<file path="config.mk">
export PLATFORM = ihp-sg13g2
export DESIGN_NAME = registro_banco_acum
export DESIGN_NICKNAME = d
export VERILOG_FILES = /design/src/rtl/registro_banco_acum.sv
export SDC_FILE = /design/constraint.sdc
export NUM_CORES = 1
export LEC_CHECK = 0
export BUFFER_PORTS_ARGS = -buffer_cell sg13g2_buf_2
export CAP_MARGIN = 20
export CORE_ASPECT_RATIO = 0.8
export CORE_UTILIZATION = 55
export DETAILED_ROUTE_END_ITERATION = 8
export HOLD_SLACK_MARGIN = 0.06
export PLACE_DENSITY_LB_ADDON = 0.2
export REMOVE_ABC_BUFFERS = 1
export SYNTH_ARGS = -nofsm -noshare
export SYNTH_HDL_FRONTEND = slang
export SYNTH_SLANG_ARGS = --single-unit
</file>
<file path="constraint.sdc">
create_clock -name CLK -period 3.95 [get_ports CLK]
set_clock_uncertainty 0.05 [all_clocks]
set_input_delay 0.395 -clock CLK [delete_from_list [all_inputs] [get_ports CLK]]
set_output_delay 0.395 -clock CLK [all_outputs]
set_load 0.02 [all_outputs]
</file>
<file path="src/rtl/registro_banco_acum.sv">
// ---------------------------------------------------------------------------
// registro_banco_acum
//    Bank of DEPTH words, W bits each, with a valid flag per word and a
//    sticky accumulate-overflow flag. This is the partial-sum and operand
//    store of the hypercube matrix-multiply datapath. It is the parametrised
//    successor of the old single 8-bit enable register.
//
//    Operations, selected by MODE and applied only when EN=1:
//       000 hold | 001 load | 010 accumulate | 011 shift chain
//       100 clear bank | 101 clear OVF | 110/111 reserved (hold)
//
// Parameters
//    W      word width in bits (>= 2)
//    DEPTH  number of words (>= 2; need not be a power of two)
//    SAT    1 = accumulate saturates at 2^W-1, 0 = accumulate wraps
//    AW     select width, derived from DEPTH
//
// Ports
//    CLK     in   master clock, rising edge
//    RST_N   in   asynchronous active-low reset; clears words, VALID and OVF
//    EN      in   update enable; 0 holds all state regardless of MODE
//    MODE    in   operation code
//    SEL     in   word index for load, accumulate and read
//    D       in   data in
//    Q       out  word[SEL], or 0 when SEL >= DEPTH (combinational read)
//    Q_LAST  out  word[DEPTH-1], the tail of the shift chain
//    VALID   out  per-word valid flags
//    OVF     out  sticky accumulate-overflow flag
// ---------------------------------------------------------------------------
module registro_banco_acum #(
   parameter int  W     = 8,
   parameter int  DEPTH = 4,
   parameter bit  SAT   = 1'b1,
   localparam int AW    = $clog2(DEPTH)
) (
   input  logic             CLK,
   input  logic             RST_N,
   input  logic             EN,
   input  logic [2:0]       MODE,
   input  logic [AW-1:0]    SEL,
   input  logic [W-1:0]     D,
   output logic [W-1:0]     Q,
   output logic [W-1:0]     Q_LAST,
   output logic [DEPTH-1:0] VALID,
   output logic             OVF
);

   typedef enum logic [2:0] {
      MODE_HOLD     = 3'b000,
      MODE_LOAD     = 3'b001,
      MODE_ACC      = 3'b010,
      MODE_SHIFT    = 3'b011,
      MODE_CLEAR    = 3'b100,
      MODE_CLR_FLAG = 3'b101,
      MODE_RSV6     = 3'b110,
      MODE_RSV7     = 3'b111
   } mode_t;

   mode_t            mode;
   logic [W-1:0]     word_r   [DEPTH];
   logic [W-1:0]     word_nxt [DEPTH];
   logic [DEPTH-1:0] valid_r;
   logic [DEPTH-1:0] valid_nxt;
   logic             ovf_r;
   logic             ovf_nxt;
   logic             sel_ok;
   logic [W-1:0]     word_sel;
   logic [W:0]       acc_sum;
   logic             acc_carry;
   logic [W-1:0]     acc_res;

   assign mode = mode_t'(MODE);

   // When DEPTH fills the whole select space, every SEL value is a real
   // word. In that case the range compare would be against a wrapped
   // constant, so it is replaced by a constant 1.
   generate
      if (DEPTH == (1 << AW)) begin : g_sel_full
         assign sel_ok = 1'b1;
      end else begin : g_sel_part
         assign sel_ok = (SEL < AW'(DEPTH));
      end
   endgenerate

   // Read mux. An out-of-range SEL matches no word and reads 0.
   always_comb begin
      word_sel = '0;
      for (int i = 0; i < DEPTH; i++) begin
         if (SEL == AW'(i)) begin
            word_sel = word_r[i];
         end
      end
   end

   // Unsigned add with one extra bit so that the carry out is visible.
   assign acc_sum   = {1'b0, word_sel} + {1'b0, D};
   assign acc_carry = acc_sum[W];
   assign acc_res   = (acc_carry && SAT) ? {W{1'b1}} : acc_sum[W-1:0];

   always_comb begin
      word_nxt  = word_r;
      valid_nxt = valid_r;
      ovf_nxt   = ovf_r;
      case (mode)
         MODE_LOAD: begin
            if (sel_ok) begin
               for (int i = 0; i < DEPTH; i++) begin
                  if (SEL == AW'(i)) begin
                     word_nxt[i]  = D;
                     valid_nxt[i] = 1'b1;
                  end
               end
            end
         end
         MODE_ACC: begin
            if (sel_ok) begin
               for (int i = 0; i < DEPTH; i++) begin
                  if (SEL == AW'(i)) begin
                     word_nxt[i]  = acc_res;
                     valid_nxt[i] = 1'b1;
                  end
               end
               // OVF is sticky; a carry-free accumulate leaves it untouched.
               if (acc_carry) begin
                  ovf_nxt = 1'b1;
               end
            end
         end
         MODE_SHIFT: begin
            word_nxt[0] = D;
            for (int i = 1; i < DEPTH; i++) begin
               word_nxt[i] = word_r[i-1];
            end
            valid_nxt = {valid_r[DEPTH-2:0], 1'b1};
         end
         MODE_CLEAR: begin
            for (int i = 0; i < DEPTH; i++) begin
               word_nxt[i] = '0;
            end
            valid_nxt = '0;
            ovf_nxt   = 1'b0;
         end
         MODE_CLR_FLAG: begin
            ovf_nxt = 1'b0;
         end
         default: begin
         end
      endcase
   end

   always_ff @(posedge CLK or negedge RST_N) begin
      if (!RST_N) begin
         for (int i = 0; i < DEPTH; i++) begin
            word_r[i] <= '0;
         end
         valid_r <= '0;
         ovf_r   <= 1'b0;
      end else if (EN) begin
         for (int i = 0; i < DEPTH; i++) begin
            word_r[i] <= word_nxt[i];
         end
         valid_r <= valid_nxt;
         ovf_r   <= ovf_nxt;
      end
   end

   assign Q      = word_sel;
   assign Q_LAST = word_r[DEPTH-1];
   assign VALID  = valid_r;
   assign OVF    = ovf_r;

endmodule
</file>
=== Word-level counts from Yosys, hierarchy flattened ===
Index checks and enable logic that the tools add are counted.

* Flip-flop bits (word level): 37
* Bits in latches: 0
* RAM bits: 0
* ROM bits: 0
* Input bits: 16
* Output and inout bits: 21
* Word-level logic and storage cells: 67
* Memories kept: 0

* Add/subtract/negate cells: 1
* Multiply operators: 0
* Div/mod/pow operators: 0
* $lt $le $gt $ge: 0
* Eq/ne operators: 21
* Shift-type cells: 0
* Mux-type cells: 21
* Bitwise operators: 0
* Reductions and logical operators: 15

{| class="wikitable"
|+ Operators with widths
! kind !! count
|-
| one-hot mux 32 bit (4 select lines) || 1
|-
| two-way mux 8 bit || 13
|-
| != test 2 bit, second input constant || 9
|-
| AND reduction 4 bit || 4
|-
| AND reduction 3 bit || 5
|-
| one-hot mux 4 bit (3 select lines) || 1
|-
| adder 8 x 8 -> 9 bit || 1
|-
| != test 2 x 1 -> 1 bit, second input constant || 4
|-
| equality test 3 x 2 -> 1 bit, second input constant || 2
|-
| equality test 3 bit, second input constant || 2
|-
| two-way mux 1 bit || 5
|-
| equality test 2 bit, second input constant || 2
|-
| nonzero test 4 bit || 1
|-
| OR reduction 2 bit || 2
|-
| equality test 3 x 1 -> 1 bit, second input constant || 1
|-
| nonzero test 3 bit || 1
|-
| equality test 2 x 1 -> 1 bit, second input constant || 1
|-
| zero test 2 bit || 1
|-
| one-hot mux 1 bit (2 select lines) || 1
|-
| nonzero test 2 bit || 1
|}

=== Longest topological paths before layout ===
Gate-level depths: netlist of run 1.

* Depth in word-level cells: 9
* Mapped depth: 11
* Gate-level depth less buffers: 8

=== Worst setup path before layout of run 1 ===
Ideal clock, no wire load.

* Path kind: input -> register
* Start: input port SEL[1]
* End: register word_r[22] in the netlist's numbering
* Library setup time: 0.130 ns
* Data arrival time: 1.734 ns
* Data required time: 3.770 ns
* Path slack: 2.036 ns
* Stages: 9
* Buffers on the path: 1
* Cells stage by stage: buf_8 mux4_1 a22oi_1 or2_1 a221oi_1 or3_1 and4_1 and3_2 a22oi_1

* Longest elaborated chain between the ends: 9
* Elaborated cells between the ends (all ways): 15
* Classes of those cells: add/sub (1); eq/ne (5); mux (7); reduce/logical (2)

{| class="wikitable"
|+ RTL lines
! what !! line !! source
|-
| from (decl) || 40 || <nowiki>input logic [AW-1:0] SEL,</nowiki>
|-
| zero test 2 bit || 89 || <nowiki>if (SEL == AW'(i)) begin</nowiki>
|-
| two-way mux 8 bit (3 in series) || 89 ||
|-
| two-way mux 8 bit (*) || 89 ||
|-
| via Q[1] || 42 || <nowiki>output logic [W-1:0] Q,</nowiki>
|-
| adder 8 x 8 -> 9 bit (*) || 96 || <nowiki>assign acc_sum = {1'b0, word_sel} + {1'b0, D};</nowiki>
|-
| two-way mux 8 bit (*) || 98 || <nowiki>assign acc_res = (acc_carry && SAT) ? {W{1'b1}} : acc_sum[W-1:0];</nowiki>
|-
| two-way mux 8 bit (*) || 118 || <nowiki>if (SEL == AW'(i)) begin</nowiki>
|-
| one-hot mux 32 bit (4 select lines) (*) || 104 || <nowiki>case (mode)</nowiki>
|-
| to (signal, indexed assignment) || 160 || <nowiki>word_r[i] <= word_nxt[i];</nowiki>
|-
| to (decl) || 60 || <nowiki>logic [W-1:0] word_r [DEPTH];</nowiki>
|}

The timed path passes the listed nets; every way through them passes the cells marked *. The select of a mux whose other input is x is not followed.
A chain may end at the register's enable or synchronous reset.

=== Worst setup path after layout of run 1 ===
* Start: input port SEL[0]
* End: register word_r[22] in the netlist's numbering

* Longest elaborated chain between the ends: 9
* Elaborated cells between the ends (all ways): 15
* Classes of those cells: add/sub (1); eq/ne (5); mux (7); reduce/logical (2)

{| class="wikitable"
|+ RTL lines
! what !! line
|-
| zero test 2 bit || 89
|-
| two-way mux 8 bit (4 in series) || 89
|-
| adder 8 x 8 -> 9 bit || 96
|-
| two-way mux 8 bit || 98
|-
| two-way mux 8 bit || 118
|-
| one-hot mux 32 bit (4 select lines) || 104
|}

Parallel ways exist; a longest one is shown, timed or not. The select of a mux whose other input is x is not followed.

==> metrics.cfg, run 1 <==
[timing]
max_freq_ghz = 0.4175
rsz0062_at_grt = false
min_period_over_period = 0.6064
drv_fanout = 0
finalHoldViolCount = 0
finalSetupTns_ns = 0
slew_violations = 0
slew_headroom = 0.7677
setup_slack_ns = 1.555
tightest_slew_ns = 0.5824
setup_viol_count_final = 0
min_period_ns = 2.395

[power_and_ir_drop]
leakage_nw = 246.6
p_int_mw = 0.8696
ir_drop_mv = 1.432
finalPower_mw = 1.226
pwr-share-clk = 0.145
swShare = 0.2906
combPwrFrac = 0.299
seq_power_share = 0.557
switching_power_mw = 0.3563
powerDensity_mw_per_mm2 = 232.0

[logic_synthesis]
synth_area_leader_cell = dfrbpq_1
ys_seq_area_frac = 0.3640
synth_top_area_share = 0.3640
yosys-top-cells-area = dfrbpq_1 (36%), mux4_1 (6.1%), nand2_1 (5.5%)
synth_cell_types = 38
synth_warnings = 1
synth_area_mm2 = 0.004981
ys_seq_elements = 37
synthMostInstantiatedCell = nand2_1
synth_common_cells = nand2_1 (38), dfrbpq_1 (37), a21oi_1 (29), o21ai_1 (29), inv_1 (22)
syn_inst = 329
synth.avg_cell_area_um2 = 15.14
ys.flop_type = dfrbpq_1

[setup_path]
crit_path_start_kind = input pin
slowest_delay_ns = 0.35
worstPathArrival_ns = 2.43
path_class = input pin to flop
path_cells = buf_2 > buf_1 > mux4_1 > a22oi_1 > or2_1 > a221oi_1 > or3_1 > and4_1 > and3_2 > a22oi_1
worstPathMaxFanout = 7
crit_path_end_kind = flop
crit_required_ns = 3.98
crit_top_cell = a22oi_1
crit_path_top_delay_cell = mux4_1

[global_routing]
grtUsageTotal = 0.08484
antenna_found_initial = 0
metal2_usage = 0.1965
grt_pass1_wl_um = 16320
use_metal4 = 0.001115
grt-ovfl-total = 0
grtUsagemetal3 = 0.1472
grt.busiest_layer = Metal2
grt_pass1_vias = 2588
grt_max_degree = 9

[run]
cap_violations = 0

[layout]
n_antenna_cell = 0
drive_gt1_frac = 0.1398
area_growth_pct = 6.120
nNetsFinal = 394
final_cell_area_mm2 = 0.005285
fin_util = 0.5991

[clock_tree]
ctsResizeCount = 0
cts_tree = done
clkLatencyLatePin_ns = 0.24
numCtsBuffers = 9
clock-sinks = 37
hold_buffers = 0
cts_root_buf = buf_4
cts_htree_levels = 3
clk_pin_slew_worst_paths_ns = 0.04
cts_setup_buffers = 0
cts_buffer_depth = 2

[die]
num_rows = 22
die_y_um = 120.1
die_w_um = 141.4
core_area_mm2 = 0.008822
io_pins = 37
num_tap_cells = 0
die_area_mm2 = 0.01698
start_util = 0.5646

[routing]
drc = 0
vias_per_cell = 6.784
avgRoutedWirePerCell_um = 26.89
firstDrtPassIters = 4
drtAntennaViolNets = 0
drt_iter0_markers = 178
drt-total-wl_um = 10190
vias = 2571

[placement]
post-place-ws_ns = 1.340
detailed_place_hpwl_um = 7822
place_area_mm2 = 0.005138
port_buffers = 36
gp_congestion = 0.4761

[worst_hold_path]
hp-class = flop to flop

[run_status]
status = completed

==> critical path, delay by kind of cell <==
family,cells,cell delay (ns)
buf+inv,2,0.42
compound gates,3,0.55
mux,1,0.35
simple gates,4,0.72
==> stage by stage <==
| step | std cells | hold slack, ns |
|---|---|---|
| after global routing | 379 | 0.2715 |
| after global placement | 367 | 0.2275 |
| final | 379 | 0.2461 |
| after floorplan | 300 | 0.2336 |
| after CTS | 379 | 0.2510 |
| after detailed placement | 367 | 0.2372 |
==> cell usage in the layout (no fill, tap or decap), drive strengths merged <==
cell type	netlist	routed
and4	1	1
and3	3	3
a21o	19	19
buf	28	76
or2	3	3
dfrbpq	37	37
a221oi	7	7
a22oi	21	21
nor4	5	5
nand3	11	11
or4	1	1
mux4	8	8
xnor2	2	2
mux2	10	10
nand4	2	2
xor2	1	1
nor2	14	14
nand2b	7	7
nand3b	3	3
nor2b	2	2
and2	13	13
o21ai	29	29
inv	22	25
a21oi	32	32
nor3	7	7
or3	1	1
nand2	39	39
==> sequential cells by signal, summed over array words and instances (netlist names) <==
| register | count |
|---|---|
| OVF | 1 |
| Q_LAST | 8 |
| word_r | 24 |
| VALID | 4 |
==> kinds of logic (layout without fill, tap and decap cells) <==
kind of cell,after synthesis,after routing,synth area share
AOI/OAI and AO/OA,108,108,0.2290
xor gates and xnor gates,3,3,0.008745
buffers and inverters,51,101,0.1031
DFF,37,37,0.3640
muxes,18,18,0.09765
and+or+nand+nor,112,112,0.1975
==> layout make-up <==
type                    instances  area, um^2
clock buffers                   9       130.6
clock inverters                 3       16.33
flip-flops and latches         37        1813
repair buffers                 67       551.6
fillers                       481        3536
multi-input cells             241        2654
inverters                      22       119.8
==> power groups by stage <==
stage / sequential [mW] / clock [mW] / combinational [mW]
floorplan: 0.689 / 0 / 0.222
global placement: 0.687 / 0 / 0.358
detailed placement: 0.687 / 0 / 0.364
CTS: 0.682 / 0.181 / 0.365
global route: 0.692 / 0.196 / 0.401
finish: 0.683 / 0.177 / 0.366
==> path summary, 6_finish.rpt <==
check | start | end | slack [ns] | cells after the start
hold / removal | OVF | OVF | 0.25 | 2
setup / recovery | SEL[0] | word_r[22] | 1.55 | 10
setup reg to reg | Q_LAST[1] | word_r[22] | 2.02 | 8
max in group asynchronous | RST_N | word_r[9] | 3.01 | 3
min in group asynchronous | RST_N | word_r[18] | 0.30 | 1
hold reg to reg | OVF | OVF | 0.25 | 2
==> metal layers <==
| metal | part of all wire | wire [um] |
|---|---|---|
| Metal2 | 0.48 | 4854 |
| Metal3 | 0.49 | 5023 |
| Metal4 | 0.031 | 312 |
| Metal5 | 0 | 0 |
Power figures use the tool's default switching activity.
==> run 2: changes to the inputs <==
--- a/config.mk
+++ b/config.mk
@@ -5,10 +5,11 @@
 export SDC_FILE = /design/constraint.sdc
 export NUM_CORES = 1
 export LEC_CHECK = 0
+export ABC_AREA = 1
 export BUFFER_PORTS_ARGS = -buffer_cell sg13g2_buf_2
 export CAP_MARGIN = 20
 export CORE_ASPECT_RATIO = 0.8
-export CORE_UTILIZATION = 55
+export CORE_UTILIZATION = 52
 export DETAILED_ROUTE_END_ITERATION = 8
 export HOLD_SLACK_MARGIN = 0.06
 export PLACE_DENSITY_LB_ADDON = 0.2
==> constraint.sdc (replaced) <==
create_clock -name CLK -period 1.9 [get_ports CLK]
set_clock_uncertainty 0.05 [all_clocks]
set_input_delay 0.19 -clock CLK [delete_from_list [all_inputs] [get_ports CLK]]
set_output_delay 0.19 -clock CLK [all_outputs]
set_load 0.02 [all_outputs]
==> run 2 against run 1 <==
  * Die area shrank 6.4%
  * Sequential cell count stayed put
  * First-iteration DRC count fell by 35%
  * Worst setup slack got worse by 1.4 ns
  * Non-clock buffer count increased by 7
  * Synthesized area shrank 14%
  * Utilization increased by 2.0 points
  * Via count down 7.8%
  * Sequential power up 98%
  * Count of clock-buffer cells in the layout unchanged
  * Routed wire length fell by 12%
  * Critical path type is now flop to flop
==> metrics.cfg, run 2 <==
[logic_synthesis]
synthMostInstantiatedCell = a21oi_1
ys_seq_elements = 37  ; unchanged
synth_cell_types = 22  ; -42%
syn_inst = 333  ; +1.2%
ys.flop_type = dfrbpq_1
synth_area_mm2 = 0.004300  ; -14%
yosys-top-cells-area = dfrbpq_1 (42%), a21oi_1 (13%), nor2_1 (7.9%)
synth_area_leader_cell = dfrbpq_1
synth.avg_cell_area_um2 = 12.91  ; -15%
synth_top_area_share = 0.4216  ; +0.05757
synth_common_cells = a21oi_1 (62), nor2_1 (47), inv_1 (39)
synth_warnings = 1  ; unchanged
ys_seq_area_frac = 0.4216  ; +0.05757

[setup_path]
worstPathArrival_ns = 1.81  ; -0.62 ns
path_class = flop to flop
crit_path_end_kind = flop
r2r_slack_ns = 0.14  ; -1.88 ns
worstPathMaxFanout = 5  ; -2
crit_required_ns = 1.95  ; -2.03 ns
crit_path_start_kind = flop

[clock_tree]
cts_htree_levels = 3  ; unchanged
clkLatencyLatePin_ns = 0.23  ; about the same
numCtsBuffers = 9  ; unchanged
clock-sinks = 37  ; unchanged
cts_root_buf = buf_4
hold_buffers = 0  ; unchanged
clk_pin_slew_worst_paths_ns = 0.04  ; about the same
cts_tree = done
cts_buffer_depth = 2  ; unchanged

[run]
cap_violations = 0  ; unchanged

[worst_hold_path]
hp-class = input pin to flop

[global_routing]
grt_max_degree = 9  ; unchanged
grt_pass1_wl_um = 14280  ; -12%
grtUsageTotal = 0.08053  ; -0.004304
antenna_found_initial = 0  ; unchanged
grt-ovfl-total = 0  ; unchanged
grt_pass1_vias = 2365  ; -8.6%

[routing]
drtAntennaViolNets = 0  ; unchanged
wl_metal2_um = 4298  ; -11%
drt-total-wl_um = 9014  ; -12%
wl_metal4_um = 477  ; +53%
vias_per_cell = 5.869  ; -13%
drt_iter0_markers = 116  ; -35%
dr_wl_metal3_um = 4185  ; -17%
avgRoutedWirePerCell_um = 22.31  ; -17%
drc = 0  ; unchanged
firstDrtPassIters = 4  ; unchanged
vias = 2371  ; -7.8%

[placement]
post-place-ws_ns = -0.02073  ; -1.361 ns
place_area_mm2 = 0.004776  ; -7.1%
detailed_place_hpwl_um = 7100  ; -9.2%
gp_congestion = 0.4724  ; -0.78%
port_buffers = 36  ; unchanged
dp_cells = 389  ; +6.0%

[die]
die_y_um = 116.3  ; -3.1%
io_pins = 37  ; unchanged
die_area_mm2 = 0.01590  ; -6.4%
num_rows = 21  ; -4.5%
start_util = 0.5349  ; -0.02971
core_area_mm2 = 0.008040  ; -8.9%
num_tap_cells = 0  ; unchanged
die_w_um = 136.7  ; -3.3%

[power_and_ir_drop]
leakage_nw = 213.5  ; -13%
finalPower_mw = 2.268  ; +85%
powerDensity_mw_per_mm2 = 455.6  ; +96%
ir_drop_mv = 7.876  ; +450%

[timing]
holdWs_ns = 0.1031  ; -0.1430 ns
setup_slack_ns = 0.1383  ; -1.416 ns
setup_viol_count_final = 0  ; unchanged
min_period_ns = 1.762
finalSetupTns_ns = 0  ; unchanged
max_freq_ghz = 0.5676
finalHoldViolCount = 0  ; unchanged
slew_headroom = 0.8665  ; +0.09876
tightest_slew_ns = 0.3348  ; -0.2476 ns
slew_violations = 0  ; unchanged
drv_fanout = 0  ; unchanged
min_period_over_period = 0.9272

[layout]
final_common_cell = a21oi_1
drive_gt1_frac = 0.1906  ; +0.05075
nFillCells = 464  ; -3.5%
largest_register = word_r
n_antenna_cell = 0  ; unchanged
largest_reg_flops = 24  ; unchanged
final_cell_area_mm2 = 0.004977  ; -5.8%
area_growth_pct = 15.74
fin_util = 0.6190  ; +0.01991
final_cell_mix = a21oi_1 (62), nor2_1 (47), inv_1 (42)
final_cells = 404  ; +6.6%
nNetsFinal = 419  ; +6.3%

[run_status]
status = completed

==> run 2: cell types whose count changed after synthesis, moves of 8 or more <==
cell / change
nand2_2: +20
nand2_1: -11
mux2_1: -10
inv_1: +17
a21o_1: -18
and2_1: -12
a22oi_1: -9
nor2_1: +34
mux4_1: -8
nor2b_1: +31
o21ai_1: -19
a21oi_1: +33
==> run 2: final timing paths <==
kind | end | startpoint | cells after the start
setup / recovery | word_r[11] | word_r[16] | 21
hold / removal | OVF | EN | 3
setup reg to reg | word_r[11] | word_r[16] | 21
hold reg to reg | OVF | OVF | 2
max in group asynchronous | word_r[24] | RST_N | 3
min in group asynchronous | Q_LAST[3] | RST_N | 1
==> run 2: cell families (layout without fill, tap and decap cells) <==
logic type,count (synthesis),count (layout),synth area share
buf+inv,55,126,0.07638
flops,37,37,0.4216
xor+xnor,6,6,0.02026
simple gates,150,150,0.2967
compound gates,85,85,0.1851
==> run 2: layout make-up <==
cell class | count | area [um^2] | share of cell area
multi-input combinational | 241 | 2166 | 0.4353
inverter | 40 | 219.5 | 0.04411
clock inverter | 3 | 16.33 | 0.003281
clock buffer | 9 | 130.6 | 0.02625
timing repair buffer | 74 | 629.6 | 0.1265
sequential | 37 | 1814 | 0.3646
==> run 2: where the power goes <==
group | total [mW] | switching [mW] | internal, mW
logic | 0.564 | 0.337 | 0.227
clock network | 0.354 | 0.175 | 0.178
registers | 1.35 | 0.0820 | 1.27
==> run 2: metal layers <==
layer / vias up / part of all wire / global-route usage
Metal2: 1050 / 0.48 / 0.1836
Metal1: 1242 / - / -
Metal5: - / 0.0059 / 0
Metal3: 75 / 0.46 / 0.1411
Metal4: 4 / 0.053 / 0.0008513
==> run 2: timing repair <==
item / 4_1_cts / 5_1_grt
setup buffers: 0 / 3
resized for setup: 0 / 4
setup endpoints to repair: 0 / 26
==> run 2: worst max-delay path, cell delays in order (launching register included) <==
cell and delay, ns:
dfrbpq_2 0.19, inv_1 0.05, nor2_1 0.07, nor2_1 0.06
nand2_2 0.06, nand2_2 0.07, o21ai_1 0.18, nand2_2 0.08
nand2_2 0.04, nand2_2 0.05, nand2_2 0.05, nand2_2 0.05
nand2_2 0.05, nand2_2 0.06, nand2_2 0.04, nand2_2 0.06
nand3_1 0.06, nand2_2 0.10, buf_2 0.11, nand2_2 0.05
nor2b_1 0.04, a21oi_1 0.07
==> run 3: changes to the inputs <==
--- a/config.mk
+++ b/config.mk
@@ -8,7 +8,6 @@
 export ABC_AREA = 1
 export BUFFER_PORTS_ARGS = -buffer_cell sg13g2_buf_2
 export CAP_MARGIN = 20
-export CORE_ASPECT_RATIO = 0.8
 export CORE_UTILIZATION = 52
 export DETAILED_ROUTE_END_ITERATION = 8
 export HOLD_SLACK_MARGIN = 0.06
==> run 3 against run 2 <==
  * First-iteration DRC count fell by 3.4%
  * Hold slack improved by 0.014 ns
  * Maximum frequency rose by 1.4%
  * Non-clock buffer count fell by 2
  * Sequential share of layout area barely moved
  * Largest power group unchanged
==> metrics.cfg, run 3 (synthesized netlist as in run 2, its figures left out) <==
[die]
die_w_um = 125.9  ; -7.9%
start_util = 0.5481  ; +0.01324
core_area_mm2 = 0.007845  ; -2.4%
io_pins = 37  ; unchanged
die_y_um = 125.9  ; +8.3%
num_tap_cells = 0  ; unchanged
die_area_mm2 = 0.01586  ; -0.25%
num_rows = 23  ; +9.5%

[timing]
rsz0062_at_grt = false
finalHoldViolCount = 0  ; unchanged
slew_violations = 0  ; unchanged
min_period_ns = 1.737  ; -0.02480 ns
max_freq_ghz = 0.5757  ; +1.4%
slew_headroom = 0.8896  ; +0.02314
setup_viol_count_final = 0  ; unchanged
drv_fanout = 0  ; unchanged
tightest_slew_ns = 0.2767  ; -0.05801 ns
min_period_over_period = 0.9142  ; -0.01305
setup_slack_ns = 0.1631  ; +0.02480 ns
finalSetupTns_ns = 0  ; unchanged

[routing]
avgRoutedWirePerCell_um = 21.80  ; -2.3%
firstDrtPassIters = 4  ; unchanged
vias = 2325  ; -1.9%
drtAntennaViolNets = 0  ; unchanged
drt-total-wl_um = 8764  ; -2.8%
drt_iter0_markers = 112  ; -3.4%
vias_per_cell = 5.784  ; -1.5%
drc = 0  ; unchanged

[clock_tree]
cts_root_buf = buf_4
clkLatencyLatePin_ns = 0.22  ; about the same
cts_tree = done
cts_buffer_depth = 2  ; unchanged
clock-sinks = 37  ; unchanged
clk_pin_slew_worst_paths_ns = 0.04  ; about the same
cts_htree_levels = 3  ; unchanged
numCtsBuffers = 9  ; unchanged
hold_buffers = 0  ; unchanged

[layout]
largest_register = word_r
nNetsFinal = 417  ; -0.48%
largest_reg_flops = 24  ; unchanged
drive_gt1_frac = 0.1990  ; +0.008411
area_growth_pct = 15.57
seqCellArea_mm2 = 0.001813  ; about the same
n_antenna_cell = 0  ; unchanged
final_cells = 402  ; -0.50%
final_common_cell = a21oi_1
nFillCells = 435  ; -6.3%
final_cell_mix = a21oi_1 (62), nor2_1 (46), inv_1 (41)
multiInputGateArea_mm2 = 0.002170  ; +0.17%
fin_util = 0.6334  ; +0.01439

[setup_path]
crit_required_ns = 1.94  ; about the same
path_cells = inv_1 > nor2_1 > nor2_2 > nand2_2 > nand2_2 > o21ai_1 > nand2_2 > nand2_2 > nand2_2 > nand2_2 > nand2_2 > nand2_2 > nand2_2 > nand2_2 > nand2_2 > nand3_1 > nand2_2 > nand3_1 > buf_4 > nor2b_1 > nor2_1
worstPathMaxFanout = 5  ; unchanged
rr_startpoint = Q_LAST[0]
crit_path_top_delay_cell = dfrbpq_1
crit_top_cell = nand2_2
slowest_delay_ns = 0.19  ; about the same
r2r_cells = 21  ; unchanged
r2r_slack_ns = 0.16  ; +0.02 ns
worstPathArrival_ns = 1.78  ; -0.03 ns
crit_path_start_kind = flop
crit_path_end_kind = flop
timing.rr.end = word_r[29]
path_class = flop to flop

[run]
cap_violations = 0  ; unchanged

[global_routing]
grt_pass1_wl_um = 13930  ; -2.5%
grt-ovfl-total = 0  ; unchanged
grt_pass1_vias = 2212  ; -6.5%
antenna_found_initial = 0  ; unchanged
grt_max_degree = 9  ; unchanged
grtUsageTotal = 0.08004  ; -0.0004955

[placement]
detailed_place_hpwl_um = 6917  ; -2.6%
post-place-ws_ns = -0.03664  ; -0.01592 ns
gp_congestion = 0.4711  ; -0.28%
port_buffers = 36  ; unchanged
dp_cells = 386  ; -0.77%

[worst_hold_path]
min_from = EN
holdPathEnd = OVF
hold_depth = 3  ; unchanged
hp-class = input pin to flop

[power_and_ir_drop]
ir_drop_mv = 5.112  ; -35%
leakage_nw = 203.7  ; -4.6%
powerDensity_mw_per_mm2 = 456.9  ; +0.27%
finalPower_mw = 2.270  ; +0.12%

[run_status]
status = completed

[run 3: cell types whose count changed in the layout (fill, tap and decap cells not counted), sizes merged]
cell / change
buf: -2
[run 3: power breakdown]
group          internal (mW)  total [mW]  switching [mW]
Sequential              1.27        1.35          0.0817
Clock                  0.178       0.359           0.181
Combinational          0.228       0.562           0.334
[run 3: how the worst max path moves through the flow]
stage	from	to	slack, ns	cells after the start
CTS	word_r[24]	word_r[8]	0.08	21
detailed placement	SEL[1]	word_r[8]	-0.04	23
finish	Q_LAST[0]	word_r[29]	0.16	21
global route	word_r[17]	Q_LAST[6]	0.0007	18
global placement	SEL[1]	word_r[26]	0.02	23
floorplan	SEL[1]	word_r[13]	0.24	18
[run 3: critical path: cells and delay by family, from the launching register on]
kind	cells	cell delay, ns
AO/OA/AOI/OAI	1	0.15
buffers and inverters	2	0.16
flip-flops	1	0.19
AND/OR/NAND/NOR	18	1.05
[run 3: stage by stage]
stage | hold slack [ns] | instance area [um^2]
floorplan | 0.2266 | 4191
global placement | 0.2276 | 4757
detailed placement | 0.2286 | 4757
CTS | 0.1051 | 4904
global route | 0.09554 | 4970
finish | 0.1167 | 4970
[run 3: layer usage]
metal,up-vias,routed length [um],part of all wire,global-route usage
Metal3,45,4049,0.46,0.1311
Metal2,1039,4452,0.51,0.1968
Metal5,-,0,0,0
Metal1,1241,-,-,-
Metal4,0,261,0.030,0
[run 3: layout make-up]
| type | instances | share of cell area |
|---|---|---|
| inverter | 40 | 0.04454 |
| sequential | 37 | 0.3647 |
| clock buffer | 9 | 0.02629 |
| clock inverter | 3 | 0.003286 |
| timing repair buffer | 72 | 0.1245 |
| multi-input combinational | 241 | 0.4367 |
[run 3: what timing repair did]
| action | 4_1_cts | 5_1_grt |
|---|---|---|
| setup endpoints to repair | 0 | 32 |
| hold endpoints to repair | 0 | 0 |
| setup buffers | 0 | 4 |
| resized for setup | 0 | 5 |
